This design was run with modified .lib files in place of the original ASAP7 PDK's. Gate delays, capacitances and power were changed (see the excerpt below), so these are not the results of the original ASAP7. The PDK's .lef, .gds and wire RC files are unchanged.

===== src/rtl/fetch_stage_if.sv =====
// Fetch-stage bundle: redirect control, instruction-memory request/response,
// and the instruction handoff toward the read stage.
interface fetch_stage_if #(
    parameter int ADDR_WIDTH = 32
);
    logic                  fetch_en;
    logic                  redirect_valid;
    logic [ADDR_WIDTH-3:0] redirect_addr;
    logic                  mem_req_valid;
    logic                  mem_req_ready;
    logic [ADDR_WIDTH-3:0] mem_req_addr;
    logic                  mem_rsp_valid;
    logic [31:0]           mem_rsp_data;
    logic                  insn_valid;
    logic                  insn_ready;
    logic [ADDR_WIDTH-3:0] insn_addr;
    logic [31:0]           insn;

    modport master (
        input  fetch_en, redirect_valid, redirect_addr,
        input  mem_req_ready, mem_rsp_valid, mem_rsp_data,
        input  insn_ready,
        output mem_req_valid, mem_req_addr,
        output insn_valid, insn_addr, insn
    );

    modport slave (
        output fetch_en, redirect_valid, redirect_addr,
        output mem_req_ready, mem_rsp_valid, mem_rsp_data,
        output insn_ready,
        input  mem_req_valid, mem_req_addr,
        input  insn_valid, insn_addr, insn
    );
endinterface


===== src/rtl/fetch_stage.sv =====
// In-order instruction fetch with credit-limited request issue and redirect squash.
// Define FETCH_TRACE_EN to print delivered instructions and redirects in simulation.
module fetch_stage #(
    parameter int                    ADDR_WIDTH = 32,
    parameter logic [ADDR_WIDTH-1:0] RESET_ADDR = '0,
    parameter int                    DEPTH      = 4
) (
    input logic           clk,
    input logic           rst,
    fetch_stage_if.master bus
);
    localparam int PW = ADDR_WIDTH - 2;
    localparam int AW = $clog2(DEPTH);
    localparam int CW = AW + 1;
    localparam int SW = $clog2(2 * DEPTH) + 1;
    localparam logic [CW:0] CAP  = (CW+1)'(DEPTH);
    localparam logic [SW:0] SMAX = (SW+1)'(2 * DEPTH);

    logic [PW-1:0] pc;
    logic [PW-1:0] af_q [DEPTH];
    logic [AW-1:0] af_wp, af_rp;
    logic [CW-1:0] outstanding;
    logic [PW-1:0] bf_addr [DEPTH];
    logic [31:0]   bf_data [DEPTH];
    logic [AW-1:0] bf_wp, bf_rp;
    logic [CW-1:0] buffered;
    logic [SW-1:0] squash;

    logic          pop;
    logic          req_fire;
    logic          rsp_take;
    logic          rsp_drop;
    logic [CW:0]   used_after;
    logic [SW:0]   squash_sum;
    logic [SW-1:0] squash_redir;

    always_comb begin
        pop        = bus.insn_valid & bus.insn_ready;
        used_after = {1'b0, outstanding} + {1'b0, buffered}
                   - {{CW{1'b0}}, pop};
        req_fire   = bus.mem_req_valid & bus.mem_req_ready;
        rsp_take   = bus.mem_rsp_valid & (squash == '0)
                   & !bus.redirect_valid;
        rsp_drop   = bus.mem_rsp_valid & (squash != '0)
                   & !bus.redirect_valid;
        // any response landing in a redirect cycle is dropped against the total
        squash_sum = {1'b0, squash} + (SW+1)'(outstanding)
                   - (SW+1)'(bus.mem_rsp_valid);
        squash_redir = (squash_sum > SMAX) ? SMAX[SW-1:0]
                                           : squash_sum[SW-1:0];
    end

    assign bus.mem_req_valid = !rst & bus.fetch_en & !bus.redirect_valid
                             & (used_after < CAP);
    assign bus.mem_req_addr  = pc;
    assign bus.insn_valid    = (buffered != '0) & !bus.redirect_valid;
    assign bus.insn_addr     = bf_addr[bf_rp];
    assign bus.insn          = bf_data[bf_rp];

    always_ff @(posedge clk or posedge rst) begin
        if (rst) begin
            pc          <= RESET_ADDR[ADDR_WIDTH-1:2];
            af_wp       <= '0;
            af_rp       <= '0;
            bf_wp       <= '0;
            bf_rp       <= '0;
            outstanding <= '0;
            buffered    <= '0;
            squash      <= '0;
            for (int i = 0; i < DEPTH; i++) begin
                af_q[i]    <= '0;
                bf_addr[i] <= '0;
                bf_data[i] <= '0;
            end
        end else if (bus.redirect_valid) begin
            pc          <= bus.redirect_addr;
            af_wp       <= '0;
            af_rp       <= '0;
            bf_wp       <= '0;
            bf_rp       <= '0;
            outstanding <= '0;
            buffered    <= '0;
            squash      <= squash_redir;
        end else begin
            if (req_fire) begin
                pc          <= pc + PW'(1);
                af_q[af_wp] <= pc;
                af_wp       <= af_wp + AW'(1);
            end
            if (rsp_take) begin
                af_rp          <= af_rp + AW'(1);
                bf_addr[bf_wp] <= af_q[af_rp];
                bf_data[bf_wp] <= bus.mem_rsp_data;
                bf_wp          <= bf_wp + AW'(1);
            end
            if (rsp_drop) begin
                squash <= squash - SW'(1);
            end
            if (pop) begin
                bf_rp <= bf_rp + AW'(1);
            end
            outstanding <= outstanding + CW'(req_fire) - CW'(rsp_take);
            buffered    <= buffered + CW'(rsp_take) - CW'(pop);
        end
    end

    a_rsp_orphan: assert property (@(posedge clk) disable iff (rst)
        bus.mem_rsp_valid |-> (outstanding != '0 || squash != '0));

    a_buf_overflow: assert property (@(posedge clk) disable iff (rst)
        rsp_take |-> (buffered != CW'(DEPTH) || pop));

`ifdef FETCH_TRACE_EN
    always @(posedge clk) begin
        if (!rst && pop)
            $display("%4t FETCH: addr=%h op=%h", $time,
                     {bus.insn_addr, 2'b00}, bus.insn);
        if (!rst && bus.redirect_valid)
            $display("%4t FETCH: redirect to %h squash=%d", $time,
                     {bus.redirect_addr, 2'b00}, squash_redir);
    end
`else
`endif
endmodule


===== src/flat_wrapper.sv =====
// flat-port wrapper written by rule: the top's interface ports become plain ports
module fetch_stage_flat 
#(
    parameter int                    ADDR_WIDTH = 32,
    parameter logic [ADDR_WIDTH-1:0] RESET_ADDR = '0,
    parameter int                    DEPTH      = 4
)
  (clk, rst, bus_fetch_en, bus_redirect_valid, bus_redirect_addr, bus_mem_req_ready, bus_mem_rsp_valid, bus_mem_rsp_data, bus_insn_ready, bus_mem_req_valid, bus_mem_req_addr, bus_insn_valid, bus_insn_addr, bus_insn);
  fetch_stage_if #(.ADDR_WIDTH(ADDR_WIDTH)) bus_i ();
  input logic clk;
  input logic rst;
  input wire logic [$bits(bus_i.fetch_en)-1:0] bus_fetch_en;
  input wire logic [$bits(bus_i.redirect_valid)-1:0] bus_redirect_valid;
  input wire logic [$bits(bus_i.redirect_addr)-1:0] bus_redirect_addr;
  input wire logic [$bits(bus_i.mem_req_ready)-1:0] bus_mem_req_ready;
  input wire logic [$bits(bus_i.mem_rsp_valid)-1:0] bus_mem_rsp_valid;
  input wire logic [$bits(bus_i.mem_rsp_data)-1:0] bus_mem_rsp_data;
  input wire logic [$bits(bus_i.insn_ready)-1:0] bus_insn_ready;
  output wire logic [$bits(bus_i.mem_req_valid)-1:0] bus_mem_req_valid;
  output wire logic [$bits(bus_i.mem_req_addr)-1:0] bus_mem_req_addr;
  output wire logic [$bits(bus_i.insn_valid)-1:0] bus_insn_valid;
  output wire logic [$bits(bus_i.insn_addr)-1:0] bus_insn_addr;
  output wire logic [$bits(bus_i.insn)-1:0] bus_insn;
  assign bus_i.fetch_en = bus_fetch_en;
  assign bus_i.redirect_valid = bus_redirect_valid;
  assign bus_i.redirect_addr = bus_redirect_addr;
  assign bus_i.mem_req_ready = bus_mem_req_ready;
  assign bus_i.mem_rsp_valid = bus_mem_rsp_valid;
  assign bus_i.mem_rsp_data = bus_mem_rsp_data;
  assign bus_i.insn_ready = bus_insn_ready;
  assign bus_mem_req_valid = bus_i.mem_req_valid;
  assign bus_mem_req_addr = bus_i.mem_req_addr;
  assign bus_insn_valid = bus_i.insn_valid;
  assign bus_insn_addr = bus_i.insn_addr;
  assign bus_insn = bus_i.insn;
  fetch_stage #(.ADDR_WIDTH(ADDR_WIDTH), .RESET_ADDR(RESET_ADDR), .DEPTH(DEPTH)) u_core (.clk(clk), .rst(rst), .bus(bus_i));
endmodule

===== config.mk =====
export PLATFORM = asap7
export DESIGN_NAME = fetch_stage_flat
export DESIGN_NICKNAME = d
export VERILOG_FILES = /design/src/rtl/fetch_stage_if.sv /design/src/rtl/fetch_stage.sv /design/src/flat_wrapper.sv
export SDC_FILE = /design/constraint.sdc
export NUM_CORES = 1
export LEC_CHECK = 0
export BC_NLDM_LIB_FILES = /design/modified/asap7sc7p5t_AO_RVT_FF_nldm_211120.lib /design/modified/asap7sc7p5t_INVBUF_RVT_FF_nldm_220122.lib /design/modified/asap7sc7p5t_OA_RVT_FF_nldm_211120.lib /design/modified/asap7sc7p5t_SIMPLE_RVT_FF_nldm_211120.lib /design/modified/asap7sc7p5t_SEQ_RVT_FF_nldm_220123.lib
export BUFFER_PORTS_ARGS = -buffer_cell BUFx2_ASAP7_75t_R
export CORE_UTILIZATION = 50
export CORNER = BC
export DETAILED_ROUTE_END_ITERATION = 6
export PLACE_DENSITY = 0.82
export SLEW_MARGIN = 30
export SYNTH_ARGS = -nofsm -noshare
export SYNTH_HDL_FRONTEND = slang
export SYNTH_SLANG_ARGS = --single-unit

===== constraint.sdc =====
# times in ps, capacitances in fF
create_clock -name clk -period 1750 [get_ports clk]
set_input_delay 175 -clock clk [delete_from_list [all_inputs] [get_ports clk]]
set_output_delay 175 -clock clk [all_outputs]
set_load 2 [all_outputs]

===== asap7_excerpts/config.mk =====
# Some lines of asap7/config.mk
# A value set with ?= is a default, which the design's own settings replace.
export DONT_USE_CELLS          = *x1p*_ASAP7* *xp*_ASAP7*
export DONT_USE_CELLS          += SDF* ICG*
export PLACE_DENSITY ?= 0.60
export MIN_ROUTING_LAYER       ?= M2
export MIN_CLK_ROUTING_LAYER   ?= M4
export MAX_ROUTING_LAYER       ?= M7

===== asap7_excerpts/tech.lef =====
# Some lines of asap7/lef/asap7_tech_1x_201209.lef
LAYER M1
  TYPE ROUTING ;
  DIRECTION VERTICAL ;
  PITCH 0.036 ;
  WIDTH 0.018 ;
END M1
LAYER M2
  TYPE ROUTING ;
  DIRECTION HORIZONTAL ;
  WIDTH 0.018 ;
  PITCH 0.045 0.036 ;
END M2
LAYER M3
  TYPE ROUTING ;
  DIRECTION VERTICAL ;
  PITCH 0.036 ;
  WIDTH 0.018 ;
END M3
LAYER M4
  TYPE ROUTING ;
  DIRECTION HORIZONTAL ;
  PITCH 0.048 ;
  WIDTH 0.024 ;
END M4
LAYER M5
  TYPE ROUTING ;
  DIRECTION VERTICAL ;
  PITCH 0.048 ;
  WIDTH 0.024 ;
END M5
LAYER M6
  TYPE ROUTING ;
  DIRECTION HORIZONTAL ;
  PITCH 0.064 ;
  WIDTH 0.032 ;
END M6
LAYER M7
  TYPE ROUTING ;
  DIRECTION VERTICAL ;
  PITCH 0.064 ;
  WIDTH 0.032 ;
  TYPE ROUTING ;
  DIRECTION VERTICAL ;
END M7
# Some lines of asap7/lef/asap7sc7p5t_28_R_1x_220121a.lef
SITE asap7sc7p5t
  CLASS CORE ;
  SIZE 0.054 BY 0.270 ;
END asap7sc7p5t

===== asap7_excerpts/setRC.tcl =====
# Some lines of asap7/setRC.tcl
# Resistance in kohm and capacitance in fF, per um of wire. Final timing uses extracted values instead.
set_layer_rc -layer M2 -resistance 4.62311E-02 -capacitance 1.84542E-01
set_layer_rc -layer M3 -resistance 3.63251E-02 -capacitance 1.53955E-01
set_layer_rc -layer M4 -resistance 2.03083E-02 -capacitance 1.89434E-01
set_layer_rc -layer M5 -resistance 1.93005E-02 -capacitance 1.71593E-01
set_layer_rc -layer M6 -resistance 1.18619E-02 -capacitance 1.76146E-01
set_layer_rc -layer M7 -resistance 1.25311E-02 -capacitance 1.47030E-01
set_wire_rc -signal -resistance 3.23151E-02 -capacitance 1.73323E-01
set_wire_rc -clock -resistance 5.13971E-02 -capacitance 1.44549E-01

===== asap7_excerpts/modified/cells.lib =====
/* Modified .lib (not the original ASAP7 values) */
/* Excerpt of the modified library that the flow read. Cells: for some kinds of gate, the type with
   the most instances after synthesis of run 1. Some cells of the worst setup path after synthesis
   of run 1 are included. Delay tables are given for some arcs of that path, cut to the rows and
   columns near its slews and loads. Where several tables fit an arc's edges, the slowest sets its
   delay; tables that set no delay on this path are left out. Further tables are examples, with
   their first few index points only. Units and nominal conditions, the same in each file, are given
   once. Other cells, attributes and tables are omitted. */
/* /design/modified/asap7sc7p5t_AO_RVT_FF_nldm_211120.lib (modified) */
library (asap7sc7p5t_AO_RVT_FF_nldm_211120) {
  delay_model : table_lookup;
  capacitive_load_unit (1,ff);
  leakage_power_unit : "1pW";
  time_unit : "1ps";
  voltage_unit : "1V";
  nom_voltage : 0.77;
  lu_table_template (delay_template_7x7_x1) {
    variable_1 : input_net_transition;
    variable_2 : total_output_net_capacitance;
  }
  cell (AO21x1_ASAP7_75t_R) {
    area : 0.08748;
    leakage_power () {
      value : 173.872;
    }
    pin (Y) {
      direction : output;
      function : "(A1 * A2) + (B)";
      timing () {
        related_pin : "A1";
        timing_sense : positive_unate;
        timing_type : combinational;
        cell_rise (delay_template_7x7_x1) {
          index_1 ("5, 10");
          index_2 ("0.72, 1.44");
          values ( \
            "10.7058, 12.6808", \
            "11.4681, 13.4463" \
          );
        }
      }
    }
    pin (A1) {
      direction : input;
      capacitance : 0.632408;
    }
    pin (A2) {
      direction : input;
      capacitance : 0.646856;
    }
    pin (B) {
      direction : input;
      capacitance : 0.647152;
    }
  }
}
/* /design/modified/asap7sc7p5t_INVBUF_RVT_FF_nldm_220122.lib (modified) */
library (asap7sc7p5t_INVBUF_RVT_FF_nldm_211120) {
  lu_table_template (delay_template_7x7_x1) {
    variable_1 : input_net_transition;
    variable_2 : total_output_net_capacitance;
  }
  cell (BUFx2_ASAP7_75t_R) {
    area : 0.0729;
    leakage_power () {
      value : 117.421;
    }
    pin (Y) {
      direction : output;
      function : "A";
      timing () {
        related_pin : "A";
        timing_sense : positive_unate;
        timing_type : combinational;
        cell_rise (delay_template_7x7_x1) {
          index_1 ("5, 10");
          index_2 ("1.44, 2.88, 5.76");
          values ( \
            "11.293, 13.3283, 16.9373", \
            "12.65, 14.6801, 18.2912" \
          );
        }
      }
    }
    pin (A) {
      direction : input;
      capacitance : 0.565501;
    }
  }
  cell (INVx1_ASAP7_75t_R) {
    area : 0.04374;
    leakage_power () {
      value : 69.7987;
    }
    pin (Y) {
      direction : output;
      function : "!A";
      timing () {
        related_pin : "A";
        timing_sense : negative_unate;
        timing_type : combinational;
        cell_rise (delay_template_7x7_x1) {
          index_1 ("5, 10, 20");
          index_2 ("23.04, 46.08");
          values ( \
            "67.6384, 131.5", \
            "69.3041, 133.26", \
            "72.8784, 136.8" \
          );
        }
      }
    }
    pin (A) {
      direction : input;
      capacitance : 0.793111;
    }
  }
}
/* /design/modified/asap7sc7p5t_OA_RVT_FF_nldm_211120.lib (modified) */
library (asap7sc7p5t_OA_RVT_FF_nldm_211120) {
  lu_table_template (delay_template_7x7_x1) {
    variable_1 : input_net_transition;
    variable_2 : total_output_net_capacitance;
  }
  power_lut_template (power_template_7x7_x1) {
    variable_1 : input_transition_time;
    variable_2 : total_output_net_capacitance;
  }
  cell (OA21x2_ASAP7_75t_R) {
    area : 0.10206;
    leakage_power () {
      value : 327.949;
    }
    pin (Y) {
      direction : output;
      function : "(A1 * B) + (A2 * B)";
      timing () {
        related_pin : "B";
        timing_sense : positive_unate;
        timing_type : combinational;
        when : "(A1 * !A2)";
        cell_rise (delay_template_7x7_x1) {
          index_1 ("20, 40, 80");
          index_2 ("1.44, 2.88, 5.76");
          values ( \
            "20.2568, 22.9807, 27.67", \
            "23.2329, 26.0279, 30.787", \
            "27.5162, 30.3675, 35.1959" \
          );
        }
      }
      internal_power () {
        related_pin : "B";
        when : "(!A1 * A2)";
        rise_power (power_template_7x7_x1) {
          index_1 ("5, 10, 20");
          index_2 ("1.44, 2.88, 5.76");
          values ( \
            "0.225522, 0.235959, 0.247589", \
            "0.219394, 0.229138, 0.241386", \
            "0.214454, 0.221427, 0.225722" \
          );
        }
      }
    }
    pin (A1) {
      direction : input;
      capacitance : 0.723478;
    }
    pin (A2) {
      direction : input;
      capacitance : 0.758733;
    }
    pin (B) {
      direction : input;
      capacitance : 0.744496;
    }
  }
}
/* /design/modified/asap7sc7p5t_SIMPLE_RVT_FF_nldm_211120.lib (modified) */
library (asap7sc7p5t_SIMPLE_RVT_FF_nldm_250407) {
  lu_table_template (delay_template_7x7) {
    variable_1 : input_net_transition;
    variable_2 : total_output_net_capacitance;
  }
  power_lut_template (power_template_7x7) {
    variable_1 : input_transition_time;
    variable_2 : total_output_net_capacitance;
  }
  cell (AND3x1_ASAP7_75t_R) {
    area : 0.08748;
    cell_leakage_power : 94.789;
    leakage_power () {
      value : 94.789;
    }
    pin (Y) {
      direction : output;
      function : "(A * B * C)";
    }
    pin (A) {
      direction : input;
      capacitance : 0.868918;
    }
    pin (B) {
      direction : input;
      capacitance : 0.814555;
    }
    pin (C) {
      direction : input;
      capacitance : 0.858405;
    }
  }
  cell (AND4x1_ASAP7_75t_R) {
    area : 0.10206;
    pin (Y) {
      direction : output;
      function : "(A * B * C * D)";
      timing () {
        related_pin : "B";
        timing_sense : positive_unate;
        timing_type : combinational;
        cell_rise (delay_template_7x7) {
          index_1 ("80, 160, 320");
          index_2 ("2.88, 5.76");
          values ( \
            "35.8531, 43.7305", \
            "42.4014, 50.3635", \
            "52.3919, 60.5998" \
          );
        }
      }
    }
    pin (A) {
      direction : input;
      capacitance : 0.874595;
    }
    pin (B) {
      direction : input;
      capacitance : 0.816432;
    }
    pin (C) {
      direction : input;
      capacitance : 0.814108;
    }
    pin (D) {
      direction : input;
      capacitance : 0.837974;
    }
  }
  cell (FAx1_ASAP7_75t_R) {
    area : 0.20412;
    cell_leakage_power : 328.672;
    leakage_power () {
      value : 328.672;
    }
    pin (CON) {
      direction : output;
      function : "(!A * !B) + (!A * !CI) + (!B * !CI)";
      timing () {
        related_pin : "A";
        timing_sense : negative_unate;
        timing_type : combinational;
        cell_rise (delay_template_7x7) {
          index_1 ("5, 10");
          index_2 ("0.72, 1.44, 2.88");
          values ( \
            "12.9224, 16.3999, 23.2785", \
            "14.1684, 17.6576, 24.5565" \
          );
        }
      }
    }
    pin (SN) {
      direction : output;
      function : "(A * B * !CI) + (A * !B * CI) + (!A * B * CI) + (!A * !B * !CI)";
    }
    pin (A) {
      direction : input;
      capacitance : 2.02285;
    }
    pin (B) {
      direction : input;
      capacitance : 2.21956;
    }
    pin (CI) {
      direction : input;
      capacitance : 1.63478;
    }
  }
  cell (NAND2x1_ASAP7_75t_R) {
    area : 0.08748;
    cell_leakage_power : 121.948;
    leakage_power () {
      value : 121.948;
    }
    pin (Y) {
      direction : output;
      function : "(!A) + (!B)";
      timing () {
        related_pin : "A";
        timing_sense : negative_unate;
        timing_type : combinational;
        cell_rise (delay_template_7x7) {
          index_1 ("5, 10, 20");
          index_2 ("0.72, 1.44, 2.88");
          values ( \
            "5.73866, 7.22033, 10.1005", \
            "6.95155, 8.44207, 11.3418", \
            "9.09778, 10.8713, 13.8854" \
          );
        }
      }
      internal_power () {
        related_pin : "B";
        rise_power (power_template_7x7) {
          index_1 ("5, 10, 20");
          index_2 ("0.72, 1.44, 2.88");
          values ( \
            "0.246042, 0.269004, 0.290013", \
            "0.224405, 0.244327, 0.267498", \
            "0.216756, 0.228674, 0.244662" \
          );
        }
      }
    }
    pin (A) {
      direction : input;
      capacitance : 1.30557;
    }
    pin (B) {
      direction : input;
      capacitance : 1.30747;
    }
  }
  cell (NOR2x1_ASAP7_75t_R) {
    area : 0.08748;
    cell_leakage_power : 88.076;
    leakage_power () {
      value : 88.076;
    }
    pin (Y) {
      direction : output;
      function : "(!A * !B)";
      timing () {
        related_pin : "A";
        timing_sense : negative_unate;
        timing_type : combinational;
        cell_rise (delay_template_7x7) {
          index_1 ("5, 10");
          index_2 ("0.72, 1.44, 2.88");
          values ( \
            "5.69748, 7.28375, 10.3863", \
            "6.72087, 8.35777, 11.4758" \
          );
        }
      }
    }
    pin (A) {
      direction : input;
      capacitance : 0.980496;
    }
    pin (B) {
      direction : input;
      capacitance : 0.993771;
    }
  }
  cell (OR2x2_ASAP7_75t_R) {
    area : 0.08748;
    cell_leakage_power : 169.81;
    leakage_power () {
      value : 169.81;
    }
    pin (Y) {
      direction : output;
      function : "(A) + (B)";
      timing () {
        related_pin : "A";
        timing_sense : positive_unate;
        timing_type : combinational;
        cell_rise (delay_template_7x7) {
          index_1 ("5, 10");
          index_2 ("1.44, 2.88");
          values ( \
            "12.8553, 14.9751", \
            "14.26, 16.3742" \
          );
        }
      }
    }
    pin (A) {
      direction : input;
      capacitance : 0.556895;
    }
    pin (B) {
      direction : input;
      capacitance : 0.554881;
    }
  }
  cell (TIEHIx1_ASAP7_75t_R) {
    area : 0.04374;
    cell_leakage_power : 1.62591;
    leakage_power () {
      value : 1.62591;
    }
    pin (H) {
      direction : output;
      function : "1";
    }
  }
  cell (XNOR2x2_ASAP7_75t_R) {
    area : 0.16038;
    cell_leakage_power : 308.73;
    leakage_power () {
      value : 308.73;
    }
    pin (Y) {
      direction : output;
      function : "(A * B) + (!A * !B)";
      timing () {
        related_pin : "A";
        timing_sense : non_unate;
        timing_type : combinational;
        cell_rise (delay_template_7x7) {
          index_1 ("5, 10");
          index_2 ("1.44, 2.88");
          values ( \
            "15.5515, 17.252", \
            "16.418, 18.1226" \
          );
        }
      }
    }
    pin (A) {
      direction : input;
      capacitance : 1.26622;
    }
    pin (B) {
      direction : input;
      capacitance : 1.18678;
    }
  }
}
/* /design/modified/asap7sc7p5t_SEQ_RVT_FF_nldm_220123.lib (modified) */
library (asap7sc7p5t_SEQ_RVT_FF_nldm_220123) {
  lu_table_template (delay_template_7x7) {
    variable_1 : input_net_transition;
    variable_2 : total_output_net_capacitance;
  }
  power_lut_template (passive_power_template_7x1) {
    variable_1 : input_transition_time;
  }
  cell (DFFASRHQNx1_ASAP7_75t_R) {
    area : 0.37908;
    leakage_power () {
      value : 253.592;
    }
    pin (QN) {
      direction : output;
      function : "IQN";
      timing () {
        related_pin : "CLK";
        timing_sense : non_unate;
        timing_type : rising_edge;
        cell_rise (delay_template_7x7) {
          index_1 ("5, 10, 20");
          index_2 ("0.72, 1.44, 2.88");
          values ( \
            "32.1412, 35.2139, 40.2857", \
            "33.4593, 36.5409, 41.6151", \
            "35.8151, 38.897, 43.9708" \
          );
        }
      }
    }
    pin (CLK) {
      direction : input;
      capacitance : 0.432711;
      internal_power () {
        when : "(!D * !RESETN * !SETN * !QN)";
        rise_power (passive_power_template_7x1) {
          index_1 ("5, 10, 20");
          values ( \
            "0.257565, 0.253838, 0.250228" \
          );
        }
      }
    }
    pin (D) {
      direction : input;
      capacitance : 0.536149;
    }
    pin (RESETN) {
      direction : input;
      capacitance : 0.690502;
    }
    pin (SETN) {
      direction : input;
      capacitance : 1.00144;
    }
    ff (IQN,IQNN) {
      clear : "!SETN";
      clocked_on : "CLK";
      next_state : "!D";
      preset : "!RESETN";
    }
  }
}

(results with the modified .lib)
# ---- The excerpt's cells in the synthesized netlist of run 1
# cell_type count area_um2
set synth_cell_usage {}
lappend synth_cell_usage {NAND2x1 445 38.929}
lappend synth_cell_usage {DFFASRHQNx1 416 157.697}
lappend synth_cell_usage {OA21x2 349 35.619}
lappend synth_cell_usage {INVx1 180 7.873}
lappend synth_cell_usage {BUFx2 174 12.685}
lappend synth_cell_usage {AO21x1 138 12.072}
lappend synth_cell_usage {OR2x2 69 6.036}
lappend synth_cell_usage {AND3x1 62 5.424}
lappend synth_cell_usage {NOR2x1 52 4.549}
lappend synth_cell_usage {XNOR2x2 21 3.368}
lappend synth_cell_usage {AND4x1 11 1.123}
lappend synth_cell_usage {FAx1 4 0.816}
lappend synth_cell_usage {TIEHIx1 1 0.044}
lappend synth_cell_usage {{types not in the excerpt (26)} 339 38.754}
lappend synth_cell_usage {total 2261 324.988}

# ---- Slew, load and delay along the worst setup path after synthesis of run 1
# No wires, ideal clock.
dict set report synth_launch {
  path_kind {input to output}
  port_arrival_ps 175.0
}
# cell_type pins edges input_slew_ps fanout output_load_fF cell_delay_ps out_arrival_ps
set synth_arcs {}
lappend synth_arcs {INVx1 A->Y fall->rise 0.0 417 288.06 799.5 974.5}
lappend synth_arcs {AND4x1 B->Y rise->rise 1804.6 6 4.77 152.0 1126.5}
lappend synth_arcs {OA21x2 B->Y rise->rise 50.3 2 2.53 26.5 1152.9}
dict set report synth_capture {
  t_arrival_ps 1152.9
  required_time_ps 1575.0
  setup_slack_ps 422.1
}

(results with the modified .lib)
==> results.md, run 1 <==
Synth:
- In this run the cell area of the synthesized design comes to 325 sq um.
- The portion of the post-synthesis area used by sequential elements is 0.485.
- The most instantiated flip-flop cell in the synthesis netlist is DFFASRHQNx1_ASAP7_75t_R.
- The most common cell in the synthesized netlist is NAND2x1_ASAP7_75t_R.
- The library cell with the largest summed area after synthesis is DFFASRHQNx1_ASAP7_75t_R.
- Of the post-synthesis cell area, the dominant cell type holds 0.485.
- The synthesized flop and latch total is 416.
- In this run, distinct cell masters in the synthesized netlist total 39.
- The gate count after technology mapping is 2261.
- Ranked by instance count, the synthesized netlist is headed by NAND2x1_ASAP7_75t_R, DFFASRHQNx1_ASAP7_75t_R, OA21x2_ASAP7_75t_R.
- The number of warnings reported in the yosys synthesis log is 1.
- After synthesis, the mean cell area works out to 0.144 sq um.
- For this run, asynchronously set or reset flops after synthesis account for 1.00.
- Sorting the synthesized cells by area gives the leading types as DFFASRHQNx1_ASAP7_75t_R, NAND2x1_ASAP7_75t_R, OA21x2_ASAP7_75t_R.

Setup path:
- The number of cell instances on the worst register-to-register path is 7.
- The worst register-to-register path begins at u_core.squash[0]$_DFFE_PP0P_.
- The worst setup path is launched from an input port.
- STA puts the critical path data required time at 1575 ps.
- The worst register-to-register path ends at u_core.bf_addr[19]$_DFFE_PP0P_.
- Setup slack on the worst reg-to-reg path comes out at 1370 ps.
- The largest driver fanout on the critical path is 49.
- The sort of element at the end of the critical path is a primary output.
- The worst setup path endpoint is bus_mem_req_valid.
- The critical path starts at bus_redirect_valid.
- Data arrives at the worst endpoint at 463 ps.
- The critical path is of the in2out type.

CTS:
- The post-CTS clock slew at the launch and capture registers of the worst setup and hold paths is 12 ps.
- The H-tree depth reported by CTS is 1.
- The buffer count from post-CTS setup fixing is 0.
- The clock latency on the worst-skew pair is 64 ps.
- Gates resized during post-CTS repair numbered 0.
- CTS saw 416 sinks.
- No sink is reached through more buffers than the 3 on the longest clock path.
- Clock tree synthesis inserted a total of 22 buffers.
- The hold buffer count at CTS is 0.
- TritonCTS built the clock tree.
- The clock root buffer master is BUFx8_ASAP7_75t_R.

Route:
- After detailed routing, the average wire length per cell comes to 2.27 um.
- The number of routed nets with antenna violations is 0.
- The post-route DRC violation count is 0.
- The number of detailed-routing iterations run before antenna repair is 4.
- The number of vias per cell after detailed routing is 7.46.
- The number of design-rule violations left by the first detailed-router iteration is 622.
- The routed layout has 22000 vias.
- For this block, the routed nets add up to 6670 um of wire.

Power:
- The power density over cell area is 3120 nW/um^2.
- Of the total power, registers draw 0.354.
- The final total power is 1.13 mW.
- The design internal power is 0.681 mW.
- Of the total power, the share spent switching nets is 0.396.
- The portion of total power attributed to combinational logic is 0.429.
- In this run the static leakage power is 391 nW.
- The net switching power is 0.446 mW.
- The maximum vdd ir drop is 1200 uV.
- The part of the total power dissipated in the clock network is 0.217.

Final layout:
- The repair_antennas step left the layout with diodes totalling 0.
- The share of post-route cells with drive strength above 1 is 0.301.
- The area growth from synthesis to layout is 11.3%.
- In the final layout, flip-flops and latches occupy 158 sq um.
- The filler cells instantiated in the layout total 3072.
- The number of nets at the end of the flow is 2766.
- The area used by multi-input combinational logic is 145 sq um.
- After routing the design area is 362 sq um.

GRT:
- The first global-routing pass estimated 10500 um of wire.
- Summed over all layers, the global routing overflow is 0.
- The pin count of the biggest net entering global routing is 148.
- The number of global-route vias before repair came to 19900.
- The global-route total usage across every layer is 0.103.

Floorplanning:
- 163 I/O pins were placed.
- The floorplan step set the die width to 27.5 um.
- In this run the core area contains 94 standard-cell rows.
- The height of the die is 27.5 um.
- The floorplan step defined a die boundary enclosing 756 sq um.
- For this configuration, the core starts out at a cell density of 0.503.
- After floorplanning, the core was sized to cover 646 sq um.

Timing:
- The smallest clock period supported by the final layout is computed as 638 ps.
- For this run, the top clock speed supported by timing is 1.57 GHz.
- The final-report max-slew violation count is 0.
- The setup clock skew after layout is 7.65 ps.
- In the final timing run, aggregate negative setup slack is 0 ps.
- The total of endpoints with negative setup slack in the final report is 0.
- Setup repair after global routing left no endpoint under its margin.
- The number of failing hold endpoints at the final stage came to 0.
- Dividing the final minimum period by the clock period gives 0.365.
- The actual slew at the worst max-slew pin is 237 ps.
- Measured against its own limit, the worst slew margin works out to 0.260.

Placement:
- After detailed placement, the total cell area comes to 349 sq um.
- The last weighted congestion value of the routability-driven placer is 0.567.
- During placement, the flow inserted port buffers numbering 162.
- Detailed placement finished with a half-perimeter wire length of 4190 um.

Run:
- Across the run, the number of max-cap violations was 0.

Hold path:
- The type of the tightest min-delay check is reg2reg.

Status:
- The flow ran to the end, and the final reports show no timing, DRC or antenna violations.
[how the worst min path moves through the flow]
stage,slack (ps),depth (start not counted),start,end
6_report,35,1,u_core.af_q[99]$_DFFE_PP0P_,u_core.af_q[99]$_DFFE_PP0P_
5_1_grt,35,1,u_core.af_q[102]$_DFFE_PP0P_,u_core.af_q[102]$_DFFE_PP0P_
4_1_cts,34,1,u_core.af_q[105]$_DFFE_PP0P_,u_core.af_q[105]$_DFFE_PP0P_
3_5_place_dp,34,1,u_core.af_q[105]$_DFFE_PP0P_,u_core.af_q[105]$_DFFE_PP0P_
3_3_place_gp,34,1,u_core.af_q[95]$_DFFE_PP0P_,u_core.af_q[95]$_DFFE_PP0P_
2_1_floorplan,33,1,u_core.af_q[100]$_DFFE_PP0P_,u_core.af_q[100]$_DFFE_PP0P_
[area by class of cell]
class / instances / share of cell area
Clock buffer: 32 / 0.0234
Inverter: 181 / 0.0221
Sequential cell: 416 / 0.436
Clock inverter: 6 / 0.00270
Tie cell: 416 / 0.0503
Timing Repair Buffer: 188 / 0.0460
Tap cell: 236 / 0.0190
Multi-Input combinational cell: 1468 / 0.400
[critical path: stages]
cell	delay, ps
BUFx2_ASAP7_75t_R	51
INVx2_ASAP7_75t_R	104
AO211x2_ASAP7_75t_R	44
AO22x1_ASAP7_75t_R	32
OA21x2_ASAP7_75t_R	27
BUFx2_ASAP7_75t_R	14
[cells in the final DEF (no fill, tap or decap), drive strengths merged, types with 67 or more instances in the layout]
| master | instances |
|---|---|
| BUF | 220 |
| DFFASRHQN | 416 |
| OA211 | 101 |
| TIEHI | 416 |
| INV | 185 |
| OR2 | 70 |
| NAND2 | 445 |
| AO21 | 138 |
| OA21 | 349 |
| OAI21 | 67 |
[cell families after synthesis]
family / synth area share
adder cells (fa/ha/maj): 0.00251
AO/OA/AOI/OAI: 0.235
XOR/XNOR: 0.0119
other: 0.000135
AND/OR/NAND/NOR: 0.196
flip-flops: 0.485
buffers and inverters: 0.0694
[routing by layer]
layer,global-route usage,wire length (um)
M7,0,0
M6,0,0
M5,0.0135,128
M4,0.0188,832
M3,0.213,3320
M2,0.260,2380
[flip-flops by register name, indices dropped and copies added (netlist names)]
signal / cells
u_core.af_wp: 2
u_core.outstanding: 3
u_core.squash: 4
u_core.buffered: 3
u_core.bf_addr: 120
u_core.bf_rp: 2
u_core.bf_wp: 2
u_core.bus.mem_req_addr: 30
u_core.af_q: 120
u_core.bf_data: 128
u_core.af_rp: 2
[per-stage QoR]
stage               setup WS [ps]  utilization  hold slack, ps  instances
floorplan                     422            -            32.9       2676
global placement             1090        0.541            34.0       2894
detailed placement           1079        0.541            34.3       2894
CTS                          1113        0.555            34.4       2932
global route                 1099        0.560            35.2       2943
finish                       1112        0.560            34.6       2943
[power by group through the flow]
stage               Combinational [mW]  Clock, mW  Sequential, mW
CTS                              0.480      0.246           0.403
detailed placement               0.478          0           0.408
floorplan                        0.404          0           0.397
global route                     0.506      0.255           0.403
finish                           0.484      0.244           0.399
global placement                 0.472          0           0.406
(Power assumes the default switching activity.)
==> inputs of run 2 (changes only) <==
PLACE_DENSITY = 0.84   (was 0.82)
clock period = 511 ps   (was 1750 ps; I/O delays follow)
(results with the modified .lib)
==> run 2 against run 1 <==
Final area is 0.52% higher. Highest routed layer unchanged. Via count is 1.4% higher. Critical endpoint is now bus_insn[26]. Hold slack worse by 33 ps. First-iteration DRC count is 6.6% higher. Clock power grew to 3.5 times the previous value. Routed wire length is 1.2% higher. Largest power group unchanged.
==> results.md, run 2 (synthesized netlist as in run 1, its figures left out) <==
Timing:
- Static timing analysis puts the maximum clock frequency at 2.78 GHz.
- In the finished design, the share of the clock period the worst path needs comes to 0.705.
- The total of endpoints with negative setup slack in the final report is 0.
- The final critical delay including setup and external delays is 360 ps.
- Setup repair after global routing left no endpoint under its margin.
- The clock arrives with 11.1 ps of skew.
- The total negative setup slack is 0 ps.
- The post-layout worst setup margin is 151 ps.
- The final-report max-slew violation count is 0.
- The number of failing hold endpoints at the final stage was 0.
- The worst slew margin relative to its limit is 0.363.
- The actual slew at the worst max-slew pin is 204 ps.

Placement:
- The setup slack after placement is 160 ps.
- The total cell area at the placement stage is 351 sq um.
- Routability-driven placement finished with a final weighted congestion of 0.561.
- Including well taps, the total number of placed cells is 2907.
- The quantity of I/O buffers inserted on ports is 162.
- The estimated wirelength of the detail-placed design is 4400 um.

Route:
- The number of detailed-routing iterations run before antenna repair is 5.
- The via count of the routed design is 22300.
- In this run, the number of DRC markers left after iteration 0 of detailed routing was 663.
- After detailed routing, the number of vias per cell comes to 7.52.
- After detailed routing, the number of remaining DRC violations is 0.
- The wire length per cell after detailed routing is 2.28 um.
- For this block, the routed nets add up to 6740 um of wire.
- The number of routed nets with antenna violations is 0.

Floorplanning:
- Pin placement for this block handled 163 I/O pins.
- The die is 27.5 um wide.
- The height of the die is 27.5 um.
- The die area is 756 sq um.
- The total area inside the core boundary comes to 646 sq um.
- The initial utilization of the core area, before any placement, comes to 0.503.
- The floorplan has 94 rows.

Power:
- Across the VDD grid, the largest voltage drop is 4200 uV.
- The power density over cell area is 10700 nW/um^2.
- The leakage power of the design is 395 nW.

Final layout:
- The share of post-route cells with drive strength above 1 is 0.306.
- The register with the most flip-flops in the layout has 128 of them.
- The finished layout holds 2962 standard cells, fillers aside.
- In the final layout, the registers with the most flip-flops are u_core.bf_data x128, u_core.af_q x120, u_core.bf_addr x120.
- The number of nets at the end of the flow is 2783.
- Leaving out fill and tap cells, the most frequent cell in the layout is NAND2x1_ASAP7_75t_R.
- Counting flops per register, the top entry is u_core.bf_data.
- In the layout the commonest cells are NAND2x1_ASAP7_75t_R, DFFASRHQNx1_ASAP7_75t_R, TIEHIx1_ASAP7_75t_R.
- The area growth from synthesis to final layout is 11.9%.
- The finished cells cover 364 sq um.
- The antenna diode count is 0.

GRT:
- The pin count of the biggest net entering global routing is 139.
- The number of global-route vias before repair was 20100.
- The final global-route overflow total is 0.
- The global-route total usage across every layer is 0.104.
- The first-pass GRT wire length is 10600 um.

Setup path:
- The number of cell instances on the worst register-to-register path is 6.
- STA puts the critical path data required time at 460 ps.
- STA classifies the critical path endpoint as a primary output.
- Data on the critical path arrives at its endpoint at 309 ps.
- In this run the worst path has a maximum fanout of 72.
- The critical path class is reg2out.
- The worst setup path is launched from a flip-flop.

Status:
- The flow ran to the end, and the final reports show no timing, DRC or antenna violations.

Hold path:
- The type of the tightest min-delay check is in2reg.
- The cell depth of the worst min-delay path is 3.

CTS:
- The clock root buffer master is BUFx8_ASAP7_75t_R.
- The post-CTS clock slew at the launch and capture registers of the worst setup and hold paths is 25 ps.
- The H-tree depth reported by CTS is 1.
- The clock latency on the worst-skew pair is 66 ps.
- The clock sink count is 416.
- TritonCTS built the clock tree.
- The number of buffers created by CTS is 22.
- The clock tree buffer depth is 3.

Run:
- The max-capacitance violation count is 0.
## run 2: cell types whose count changed in the layout (fill, tap and decap cells not counted), sizes merged
cell and change:
BUF +21, CKINVDC -2
## run 2: timing repair
item / 4_1_cts / 5_1_grt
endpoints found under the hold margin: 4 / 2
gates resized for setup: 0 / 0
hold buffers: 4 / 1
setup buffers: 0 / 0
## run 2: cell type report
type / count / area (sq um)
Tap cell: 236 / 6.88
Clock inverter: 4 / 0.248
Multi-Input combinational cell: 1468 / 145
Sequential cell: 416 / 158
Clock buffer: 36 / 9.24
Timing Repair Buffer: 205 / 18.4
Fill cell: 3076 / 282
Tie cell: 416 / 18.2
Inverter: 181 / 8.06
## run 2: final timing paths
| kind | start | slack (ps) | end |
|---|---|---|---|
| max in group asynchronous | rst | 247 | u_core.bf_data[1]$_DFFE_PP0P_ |
| worst min-delay path | bus_redirect_addr[27] | 2 | u_core.bus.mem_req_addr[27]$_DFFE_PP0P_ |
| min in group asynchronous | rst | 8 | u_core.buffered[2]$_DFF_PP0_ |
| worst min register to register | u_core.af_q[94]$_DFFE_PP0P_ | 34 | u_core.af_q[94]$_DFFE_PP0P_ |
| worst max register to register | u_core.outstanding[0]$_DFF_PP0_ | 183 | u_core.af_q[107]$_DFFE_PP0P_ |
| worst max-delay path | u_core.bf_rp[0]$_DFFE_PP0P_ | 151 | bus_insn[26] |
## run 2: where the power goes
part | leakage (nW) | switching, mW | internal, mW
Sequential | 68.9 | 0.260 | 1.11
Clock | 12.6 | 0.387 | 0.464
Combinational | 313 | 0.871 | 0.784
## run 2: critical path, cell delays in order, from the launching register on
cell,delay (ps)
DFFASRHQNx1_ASAP7_75t_R,66
BUFx6f_ASAP7_75t_R,29
BUFx16f_ASAP7_75t_R,28
OA211x2_ASAP7_75t_R,46
AO21x1_ASAP7_75t_R,15
BUFx2_ASAP7_75t_R,14
## run 2: through the flow
| step | utilization | power [mW] | hold slack, ps |
|---|---|---|---|
| 5_1_grt | 0.563 | 4.00 | 1.27 |
| 6_report | 0.563 | 3.87 | 1.77 |
| 3_3_place_gp | 0.543 | 3.00 | 33.9 |
| 4_1_cts | 0.559 | 3.88 | 1.93 |
| 2_1_floorplan | - | 2.71 | 32.9 |
| 3_5_place_dp | 0.544 | 3.03 | 34.0 |
## run 2: routing by layer
metal,wire length (um),GRT usage
M2,2370,0.263
M4,853,0.0200
M3,3390,0.215
M5,128,0.0135
M7,0,0
M6,0,0
==> inputs of run 3 (changes only) <==
ABC_AREA = 1   (was default)
clock period = 329 ps   (was 511 ps; I/O delays follow)
(results with the modified .lib)
==> run 3 against run 2 <==
First-iteration DRC count fell by 3.9%. Synthesized area grew 0.34%. Hold slack improved by 0.97 ps. Critical endpoint unchanged. Sequential cell count stayed put. Final area grew 1.6%. Sequential share of layout area fell by 0.68 points. Highest routed layer unchanged.
==> results.md, run 3 <==
Setup path:
- The critical path data arrival time is 259 ps.
- The worst setup path is of the reg2out kind.
- Across all register-to-register paths, the minimum setup slack is 38 ps.
- The sort of element at the end of the critical path is a primary output.
- In this design, the stage delay of the slowest critical-path cell is 44 ps.
- For the worst setup path, the data required time is 296 ps.
- The cell with the largest stage delay on the worst path is DFFASRHQNx1_ASAP7_75t_R.
- Broken down by cell family, the worst path's largest delay share belongs to buffers and inverters.
- The total buffers and inverters traversed by the critical path is 3.
- The cell occurring most often along the worst timing path is AO21x1_ASAP7_75t_R.
- The type of origin of the critical path is a flip-flop.
- The largest driver fanout on the critical path is 40.
- The critical path goes through INVx3 -> BUFx3 -> AO21x1 -> AO21x1 -> NAND2x1 -> BUFx2.

Final layout:
- The share of post-route cells with drive strength above 1 is 0.148.
- The number of fill cells is 3039.
- The library cells used most frequently in the layout, excluding fill and tap cells, are AO21x1_ASAP7_75t_R, DFFASRHQNx1_ASAP7_75t_R, TIEHIx1_ASAP7_75t_R.
- The library cell used most frequently in the layout, excluding fill and tap cells, is AO21x1_ASAP7_75t_R.
- The final layout contains 2981 nets.
- The number of antenna diodes in the final layout is 0.
- The register containing the most flip-flops in the final layout is u_core.bf_data.
- The largest registers in the layout are u_core.bf_data x128, u_core.af_q x120, u_core.bf_addr x120.
- The area growth from synthesis to final layout is 13.3%.
- The register with the most flip-flops in the layout has 128 of them.

Synth:
- In the synthesized netlist, the number of instances is 2330.
- Summed over all instances, the cell type with the most area after synthesis is DFFASRHQNx1_ASAP7_75t_R.
- Synthesis inferred 416 register bits.
- The synthesized area is 326 sq um.
- For this run, the register share of the synthesized area comes to 0.484.
- By area the synthesized netlist is led by DFFASRHQNx1_ASAP7_75t_R, AO21x1_ASAP7_75t_R, NOR2x1_ASAP7_75t_R.
- The share of Yosys cell area claimed by the top area cell type is 0.484.
- The synthesized area divided by synthesized cell count is 0.140 sq um.
- The most frequent cell after synthesis is AO21x1_ASAP7_75t_R.
- Sorting the synthesized cells by how often they occur yields AO21x1_ASAP7_75t_R, DFFASRHQNx1_ASAP7_75t_R, NOR2x1_ASAP7_75t_R.
- The synthesized netlist contains 37 unique library cells.
- For this run, the number of Yosys warnings is 1.
- Of all flip-flops after synthesis, the portion carrying an async set or reset was 1.00.
- The most instantiated flip-flop cell in the synthesis netlist is DFFASRHQNx1_ASAP7_75t_R.

Placement:
- The estimated wirelength of the detail-placed design is 4280 um.
- The last weighted congestion value of the routability-driven placer is 0.560.
- The setup slack after placement is 78.0 ps.
- Buffers placed on the I/O ports in this run total 162.

CTS:
- Clock tree synthesis selected as its root buffer the cell BUFx8_ASAP7_75t_R.
- TritonCTS built the clock tree.
- CTS built an H-tree with a depth of 1.
- In this run, CTS created clock tree buffers numbering 21.
- The number of instances resized during post-cts repair is 0.
- The clock tree buffer depth is 3.
- Clock-pin slew was measured on the worst setup and hold paths at 15 ps.
- The buffer count from post-CTS setup fixing is 0.
- The hold buffer count at CTS is 124.
- The clock latency on the worst-skew pair is 61 ps.
- The clock sink count is 416.

Floorplanning:
- After floorplanning, the core was divided into 94 placement rows.
- The die is 27.5 um wide.
- The floorplan step defined a core boundary enclosing 647 sq um.
- The die covers 758 sq um.
- The initial utilization of the core area, before any placement, comes to 0.504.
- 163 I/O pins were placed.
- The height of the die is 27.5 um.

GRT:
- For this run, global-route usage on M3 was measured as 0.221.
- The first-pass GRT wire length is 10900 um.
- Across every metal layer, demand over resource in global routing totals 0.106.
- The number of global-route vias before repair is 21000.
- The final global-route overflow total is 0.
- The M4 capacity usage during global routing is 0.0192.
- Entering global routing, the biggest net connects 149 pins.
- The global routing stage identified its most utilized layer as M2.
- The M2 global-route usage is 0.268.

Timing:
- The share of the cycle needed by the critical path after routing is 0.888.
- The setup clock skew after layout is 6.76 ps.
- Timing would allow up to 3.42 GHz.
- The final critical delay including setup and external delays is 292 ps.
- The final-report max-slew violation count is 0.
- The total of endpoints with negative setup slack in the final report is 0.
- The total negative setup slack is 0 ps.
- The actual slew at the worst max-slew pin is 176 ps.
- The number of failing hold endpoints at the final stage came to 0.
- Setup repair after global routing left no endpoint under its margin.
- The post-layout worst setup margin is 36.9 ps.
- In this run the tightest slew margin relative to its limit is 0.451.

Route:
- The wire length per cell after detailed routing is 2.14 um.
- The final layout contains routed wiring with a total length of 6740 um.
- Detailed routing inserted a total of 22600 vias.
- In this run the remaining antenna-violating nets after routing total 0.
- In the routed design, unresolved DRC markers number 0.
- For this block, the initial DRC count from the detailed router was 637.
- The number of vias per cell after detailed routing is 7.17.
- The first detailed-routing pass ran for 5 iterations.

Power:
- The final total power is 5.45 mW.
- The maximum vdd ir drop is 5200 uV.
- The leakage power of the design is 310 nW.
- The power density over cell area is 14700 nW/um^2.

Run:
- Across the run, the number of max-cap violations was 0.

Hold path:
- The path class of the tightest hold or removal check is in2reg.

Status:
- The flow ran to the end, and the final reports show no timing, DRC or antenna violations.
==> run 3: cell types whose count changed in the layout (fill, tap and decap cells not counted), sizes merged, moves of 24 or more <==
cell / change
OR3: -34
OR2: -68
NAND2: -115
AND3: -47
NOR2: +285
OA211: -99
OA21: -341
OR4: +84
AND2: -24
OAI21: -61
BUF: +120
AO21: +512
==> run 3: cell families (layout without fill, tap and decap cells) <==
family | after synthesis | count (layout) | synth area share
fa+ha+maj | 4 | 4 | 0.00250
simple gates | 804 | 804 | 0.225
compound gates | 730 | 730 | 0.204
flops | 416 | 416 | 0.484
xor+xnor | 25 | 25 | 0.0123
buf+inv | 350 | 523 | 0.0720
other cells | 1 | 416 | 0.000134
==> run 3: final timing paths <==
kind,depth (start not counted),end,from
max in group asynchronous,8,u_core.bf_addr[96]$_DFFE_PP0P_,rst
hold / removal,5,u_core.bus.mem_req_addr[16]$_DFFE_PP0P_,bus_redirect_addr[16]
min in group asynchronous,5,u_core.bf_addr[55]$_DFFE_PP0P_,rst
hold reg to reg,1,u_core.af_q[5]$_DFFE_PP0P_,u_core.af_q[5]$_DFFE_PP0P_
setup reg to reg,9,u_core.af_q[37]$_DFFE_PP0P_,u_core.buffered[2]$_DFF_PP0_
setup / recovery,6,bus_insn[26],u_core.bf_rp[0]$_DFFE_PP0P_
==> run 3: power breakdown <==
| part | internal, mW | switching, mW | leakage (nW) |
|---|---|---|---|
| logic | 0.992 | 1.34 | 233 |
| clock network | 0.587 | 0.572 | 10.3 |
| registers | 1.66 | 0.296 | 66.6 |
==> run 3: cell type report <==
cell class | count | area [sq um] | area share
well taps | 236 | 6.88 | 0.0186
clock buffers | 29 | 7.54 | 0.0204
multi-input cells | 1563 | 145 | 0.393
flip-flops and latches | 416 | 158 | 0.427
repair buffers | 332 | 26.4 | 0.0714
tie cells | 416 | 18.2 | 0.0493
inverters | 158 | 7.19 | 0.0195
clock inverters | 4 | 0.248 | 0.000671
==> run 3: per-layer routing <==
layer | wire length [um] | part of all wire
M3 | 3380 | 0.50
M6 | 0 | 0
M2 | 2380 | 0.35
M4 | 881 | 0.13
M5 | 97 | 0.014
M7 | 0 | 0
==> run 3: worst min-delay path, cell delays in order <==
cell                 delay [ps]
BUFx2_ASAP7_75t_R             9
BUFx2_ASAP7_75t_R            11
NOR2x1_ASAP7_75t_R            6
AO21x1_ASAP7_75t_R           10
AOI21x1_ASAP7_75t_R           5
==> run 3: metrics by stage <==
stage | util | area (sq um) | cells | hold slack (ps)
floorplan | - | 344 | 2745 | 31.9
global placement | 0.543 | 351 | 2993 | 33.0
detailed placement | 0.543 | 351 | 2993 | 33.3
CTS | 0.569 | 368 | 3150 | 0.0322
global route | 0.571 | 369 | 3154 | 0.0464
finish | 0.571 | 369 | 3154 | 2.74
